File: src/rtl/coproc_pkg.sv
// Shared definitions for the matrix coprocessor: sequencer state encoding,
// default instruction width and the instruction field layout used to build programs.
package coproc_pkg;

  localparam int unsigned INSTR_W_DEF = 22;

  typedef enum logic [1:0] {
    ST_IDLE  = 2'd0,
    ST_ISSUE = 2'd1,
    ST_GAP   = 2'd2,
    ST_DONE  = 2'd3
  } seq_state_e;

  // Instruction layout: {opcode, matrix select, row, column, data}
  localparam int unsigned OPC_LSB  = 18;
  localparam int unsigned OPC_W    = 4;
  localparam int unsigned MSEL_LSB = 16;
  localparam int unsigned MSEL_W   = 2;
  localparam int unsigned ROW_LSB  = 13;
  localparam int unsigned ROW_W    = 3;
  localparam int unsigned COL_LSB  = 10;
  localparam int unsigned COL_W    = 3;
  localparam int unsigned DAT_LSB  = 0;
  localparam int unsigned DAT_W    = 10;

  function automatic logic [INSTR_W_DEF-1:0] make_instr(
    input logic [OPC_W-1:0]  opc,
    input logic [MSEL_W-1:0] msel,
    input logic [ROW_W-1:0]  row,
    input logic [COL_W-1:0]  col,
    input logic [DAT_W-1:0]  data
  );
    return {opc, msel, row, col, data};
  endfunction

endpackage

File: src/rtl/btn_debounce.sv
// Button conditioner: 2-FF synchroniser, stability counter and a one-cycle
// pulse on the accepted released->pressed transition of an active-low button.
module btn_debounce #(
  parameter int unsigned DEBOUNCE_CYCLES = 500000
) (
  input  logic clk,
  input  logic rst_n,
  input  logic btn_n,
  output logic press
);

  localparam int unsigned CW = (DEBOUNCE_CYCLES > 1) ? $clog2(DEBOUNCE_CYCLES) : 1;
  localparam logic [CW-1:0] CNT_MAX = CW'(DEBOUNCE_CYCLES - 1);

  logic          sync1_q;
  logic          sync2_q;
  logic          level_q;
  logic [CW-1:0] cnt_q;

  // Level flips only after DEBOUNCE_CYCLES consecutive samples disagreeing with it
  always_ff @(posedge clk or negedge rst_n) begin
    if (!rst_n) begin
      sync1_q <= 1'b1;
      sync2_q <= 1'b1;
      level_q <= 1'b1;
      cnt_q   <= '0;
      press   <= 1'b0;
    end else begin
      sync1_q <= btn_n;
      sync2_q <= sync1_q;
      press   <= 1'b0;
      if (sync2_q == level_q) begin
        cnt_q <= '0;
      end else if (cnt_q == CNT_MAX) begin
        level_q <= sync2_q;
        cnt_q   <= '0;
        press   <= level_q;
      end else begin
        cnt_q <= cnt_q + CW'(1);
      end
    end
  end

endmodule

File: src/rtl/instr_sequencer.sv
// Instruction feeder for the matrix coprocessor: a loadable table issued over
// valid/ready one entry per step press, or as a paced burst in auto mode.
module instr_sequencer
  import coproc_pkg::*;
#(
  parameter int unsigned INSTR_W         = INSTR_W_DEF,
  parameter int unsigned DEPTH           = 8,
  parameter int unsigned DEBOUNCE_CYCLES = 500000,
  parameter int unsigned AUTO_GAP        = 16,
  localparam int unsigned IW = $clog2(DEPTH),
  localparam int unsigned LW = $clog2(DEPTH + 1)
) (
  input  logic               clk,
  input  logic               rst_n,
  input  logic               btn_step_n,
  input  logic               btn_run_n,
  input  logic               mode_auto,
  input  logic               wrap_en,
  input  logic [LW-1:0]      len,
  input  logic               prog_we,
  input  logic [IW-1:0]      prog_addr,
  input  logic [INSTR_W-1:0] prog_data,
  output logic [INSTR_W-1:0] instr_data,
  output logic               instr_valid,
  input  logic               instr_ready,
  output logic [IW-1:0]      idx,
  output logic               busy,
  output logic               done
);

  localparam int unsigned GW = (AUTO_GAP > 1) ? $clog2(AUTO_GAP) : 1;
  localparam logic [GW-1:0] GAP_MAX = GW'(AUTO_GAP - 1);

  seq_state_e        state_q, state_d;
  logic              step_p, run_p;
  logic              auto_q, auto_d;
  logic              stop_q;
  logic [GW-1:0]     gap_q;
  logic [INSTR_W-1:0] mem_q [DEPTH];
  logic [LW-1:0]     len_clamp;
  logic              last, xfer, load_instr;
  logic              valid_d, busy_d, done_d;
  logic [IW-1:0]     idx_d;

  btn_debounce #(.DEBOUNCE_CYCLES(DEBOUNCE_CYCLES)) u_step_db (
    .clk(clk), .rst_n(rst_n), .btn_n(btn_step_n), .press(step_p)
  );
  btn_debounce #(.DEBOUNCE_CYCLES(DEBOUNCE_CYCLES)) u_run_db (
    .clk(clk), .rst_n(rst_n), .btn_n(btn_run_n), .press(run_p)
  );

  assign len_clamp = (len > LW'(DEPTH)) ? LW'(DEPTH) : len;
  assign xfer      = (state_q == ST_ISSUE) && instr_ready;
  assign last      = (idx == IW'(len_clamp - LW'(1)));

  // State register
  always_ff @(posedge clk or negedge rst_n) begin
    if (!rst_n) state_q <= ST_IDLE;
    else        state_q <= state_d;
  end

  // Next state; auto run wins over a simultaneous step press
  always_comb begin
    state_d = state_q;
    auto_d  = auto_q;
    case (state_q)
      ST_IDLE: begin
        if (len_clamp != '0) begin
          if (mode_auto && run_p) begin
            state_d = ST_ISSUE;
            auto_d  = 1'b1;
          end else if (step_p) begin
            state_d = ST_ISSUE;
            auto_d  = 1'b0;
          end
        end
      end
      ST_ISSUE: begin
        if (xfer) begin
          if (last && !wrap_en)       state_d = ST_DONE;
          else if (!auto_q)           state_d = ST_IDLE;
          else if (stop_q || run_p)   state_d = ST_IDLE;
          else                        state_d = ST_GAP;
        end
      end
      ST_GAP: begin
        if (run_p)                 state_d = ST_IDLE;
        else if (gap_q == GAP_MAX) state_d = ST_ISSUE;
      end
      ST_DONE: begin
        if (step_p || run_p) state_d = ST_IDLE;
      end
      default: state_d = ST_IDLE;
    endcase
  end

  // Next values of the registered outputs
  always_comb begin
    valid_d    = (state_d == ST_ISSUE);
    busy_d     = (state_d == ST_ISSUE) || (state_d == ST_GAP);
    done_d     = (state_d == ST_DONE);
    load_instr = (state_q != ST_ISSUE) && (state_d == ST_ISSUE);
    idx_d      = idx;
    if (xfer) begin
      idx_d = last ? '0 : IW'(idx + IW'(1));
    end else if ((state_q == ST_DONE) && (state_d == ST_IDLE)) begin
      idx_d = '0;
    end
  end

  always_ff @(posedge clk or negedge rst_n) begin
    if (!rst_n) begin
      auto_q      <= 1'b0;
      stop_q      <= 1'b0;
      gap_q       <= '0;
      idx         <= '0;
      instr_valid <= 1'b0;
      instr_data  <= '0;
      busy        <= 1'b0;
      done        <= 1'b0;
    end else begin
      auto_q      <= auto_d;
      stop_q      <= (state_d == ST_ISSUE) &&
                     (stop_q || ((state_q == ST_ISSUE) && auto_q && run_p));
      gap_q       <= (state_q == ST_GAP) ? gap_q + GW'(1) : '0;
      idx         <= idx_d;
      instr_valid <= valid_d;
      busy        <= busy_d;
      done        <= done_d;
      if (load_instr) instr_data <= mem_q[idx];
    end
  end

  // Program table; frozen while a program is running
  always_ff @(posedge clk or negedge rst_n) begin
    if (!rst_n) begin
      for (int unsigned i = 0; i < DEPTH; i++) mem_q[i] <= '0;
    end else if (prog_we && ((state_q == ST_IDLE) || (state_q == ST_DONE))) begin
      mem_q[prog_addr] <= prog_data;
    end
  end

endmodule

File: config.mk
export PLATFORM = ihp-sg13g2
export DESIGN_NAME = instr_sequencer
export DESIGN_NICKNAME = d
export VERILOG_FILES = /design/src/rtl/coproc_pkg.sv /design/src/rtl/btn_debounce.sv /design/src/rtl/instr_sequencer.sv
export SDC_FILE = /design/constraint.sdc
export NUM_CORES = 1
export LEC_CHECK = 0
export BUFFER_PORTS_ARGS = -buffer_cell sg13g2_buf_2
export CAP_MARGIN = 10
export CORE_ASPECT_RATIO = 1.25
export CORE_MARGIN = 20
export CORE_UTILIZATION = 48
export CTS_BUF_LIST = sg13g2_buf_4
export DETAILED_ROUTE_END_ITERATION = 8
export PLACE_DENSITY = 0.68
export SKIP_CTS_REPAIR_TIMING = 1
export SYNTH_ARGS = -nofsm -noshare
export SYNTH_HDL_FRONTEND = slang
export SYNTH_SLANG_ARGS = --single-unit
File: constraint.sdc
create_clock -name clk -period 1.4 [get_ports clk]
set_input_delay 0.14 -clock clk [delete_from_list [all_inputs] [get_ports clk]]
set_output_delay 0.14 -clock clk [all_outputs]
set_load 0.005 [all_outputs]
==> summary.txt <==
Run status
  – Status: completed

Floorplanning
  – Die area: between 60000 and 70000 um2
  – Ports: 65
  – Die Height: around 280 um
  – # Taps: 0
  – Std-Cell Core Area: roughly 43000 um2
  – Initial Utilization: 0.492
  – Die Wd: about 230 um
  – Std cell rows: a little over 60

Worst setup path
  – Startpoint types: register
  – Critical path cell sequence: and4_1 -> and4_1 -> nand3_1 -> nor3_1 -> xnor2_1 -> nor2_1
  – Reg2Reg Setup Slack: around 110 ps
  – Worst Setup End Kind: register
  – Worst flop-to-flop path endpoint: u_run_db.cnt_q[17]
  – R2R cell count: 6
  – Worst path depth: 6
  – Top cell by count, worst path: and4_1
  – Worst r2r src: u_run_db.cnt_q[0]
  – Crit path max-delay cell type: and4_1
  – CP bufs+invs: 0
  – CP top delay family: simple AND/OR/NAND/NOR gates
  – Max incr delay on CP: around 250 ps
  – Critical Path AT: between 1500 and 2000 ps
  – Crit path max fanout: 6
  – Crit path required time: between 1500 and 2000 ps
  – WS Path Type: reg2reg

CTS
  – H-Tree Depth: 3
  – Root Buffer: buf_4
  – Clock Latency Late Sink: around 400 ps
  – Clock transition at path regs: ~50 ps
  – CTS tree: built
  – CTS Buf Count: 52
  – CTS max path bufs: 3
  – Clk sinks: 258

Finish
  – Share of layout cells above drive strength 1: 0.173
  – Post-route insts no fill: 1101
  – ANT cells: 0
  – Nets: ~1100
  – Area growth syn-to-layout: 11.9%
  – Fillers: approximately 2200

Logic synthesis
  – Yosys reg bits: around 260
  – Combinational family with the most area after synthesis: multiplexers
  – Post-synthesis xor/xnor area fraction: 0.0300
  – Compound-Gate Fraction of Synth Area: 0.0290
  – Mapped Area: ~21000 um2
  – Count leader, synth: dfrbpq_1
  – Top cells by area, synth: dfrbpq_1 59%, mux2_1 15%, mux4_1 7.9%
  – Synth top cells by count: 258 x dfrbpq_1, 178 x mux2_1, 49 x nor2_1
  – Top cell type's share of synthesized area: 0.594
  – Simple-gate area share of the yosys netlist: 0.0781
  – Synth warn: 1
  – Netlist cell types: 32
  – Synth Instances: around 880
  – Synth area leader: dfrbpq_1
  – Post-synthesis mux area share: 0.231
  – Ys flop type: dfrbpq_1
  – Post-Syn Nets: 913
  – Avg Cell Area, Syn: between 20 and 25 um2
  – Post-synthesis sequential area ratio: 0.594

STA
  – Final worst path period share: 0.920
  – Final Hold Vio Count: 0
  – Post-route minimum period: roughly 1300 ps
  – Max-fanout violation count: 0
  – Final setup fails: 0
  – Fin. max-slew vios: 0
  – Slew @ Worst Pin: between 200 and 300 ps
  – Post-route setup TNS: 0 ps
  – Slew headroom: 0.884
  – RSZ-0062 raised after global routing: false
  – Max frequency: roughly 0.78 GHz
  – Final clock skew: approximately 12 ps

Route
  – Avg WL per Cell: around 31 um
  – WL Metal4: 250 um
  – DR vias/cell: around 6.4
  – Metal2 Wirelength: 18300 um
  – Total number of vias: 6995
  – WL final: 34200 um
  – First DRT Iteration DRCs: approximately 270
  – Routed wl Metal3: 15700 um
  – DRT Pass-1 Iters: 4
  – # DRC: 0
  – Antenna viol nets, final: 0

Pwr
  – LEAKAGE: 1370 nW
  – Worst IR drop on VDD: approximately 11 mV
  – PD cells: 918 nW/um2

Hold path
  – Worst min path class: in2reg
  – Worst Hold End: instr_valid
  – Hold path start: instr_ready
  – Hold Path Cell Cnt: 4

Global routing
  – Vias in the first global route: approximately 7600
  – Largest net degree at the start of global routing: 9
  – Total Routing Usage GR: 0.0713
  – GRT overflow: 0
  – Global-route wire length before repair: 52800 um
  – Antenna violations before repair: 0

Place
  – Placed Cells: 981
  – Port bufs: between 60 and 70
  – Hpwl dp: 24500 um
  – RePlAce Congestion: roughly 0.48

Flow run
  – Max-cap violation count: 0
[cells in the final DEF (no fill, tap or decap), drive strengths merged, types with 7 or more instances in the layout]
cell         netlist  routed
o21ai             29      29
nor3               8       8
xor2              21      21
dlygate4sd3        0      26
dfrbpq           258     258
nor2              54      54
and4               7       7
nand4              8       8
inv               19      53
buf               78     243
a21oi             30      30
nand2b             8       8
nand3             14      14
nor2b             25      25
mux4              44      44
mux2             178     178
nand2             45      45
xnor2             23      23
[power breakdown]
group | total (mW) | switching, mW | internal, mW
sequential | 13.7 | 0.764 | 13.0
combinational | 4.75 | 1.69 | 3.06
clock | 3.39 | 1.80 | 1.58
total | 21.9 | 4.26 | 17.6
[tightest hold or removal path, cell delays in order]
cell and delay (ps):
buf_2 60, inv_1 50, nor3_1 60, a221oi_1 110
[layer usage]
| layer | share of wire | vias up | track usage |
|---|---|---|---|
| Metal1 | - | 3743 | - |
| Metal2 | 0.53 | 3207 | 0.171 |
| Metal3 | 0.46 | 45 | 0.119 |
| Metal4 | 0.0073 | 0 | 0 |
| Metal5 | 0 | - | 0 |
[flip-flops by register name, summed over array words and instances (netlist names), 2 cells and up]
signal / flops
gap_q: 4
mem_q: 176
u_step_db.cnt_q: 19
instr_data: 22
state_q: 2
u_run_db.cnt_q: 19
idx: 3
[cell type report]
cell class,count,area (um2),area share
Timing Repair Buffer,212,2200,0.0922
Clock buffer,57,827,0.0348
Multi-Input combinational cell,521,7840,0.329
Sequential cell,258,12600,0.531
Inverter,19,103,0.00434
Clock inverter,34,203,0.00854
[per-stage QoR]
stage          hold slack [ps]  worst slack [ps]  total power, mW  area [um2]  utilization
6_report                   111               112             21.9       23800        0.550
5_1_grt                   80.6              2.46             22.7       23800        0.550
4_1_cts                   -165              64.2             21.9       23300        0.539
3_5_place_dp               186              68.2             18.6       22300        0.515
3_3_place_gp               185              93.8             18.5       22300        0.515
2_1_floorplan              184               192             17.3       21300            -
[worst max path at each step]
| stage | end | from |
|---|---|---|
| global route | mem_q[116] | state_q[0] |
| floorplan | instr_data[10] | idx[2] |
| global placement | mem_q[126] | state_q[0] |
| finish | u_run_db.cnt_q[17] | u_run_db.cnt_q[0] |
| detailed placement | mem_q[71] | state_q[0] |
| CTS | mem_q[71] | state_q[0] |
[cell families after synthesis]
group | Yosys count
xor+xnor | 44
simple gates | 190
mux | 222
buf+inv | 97
flops | 258
compound gates | 65
(Power assumes the default switching activity.)
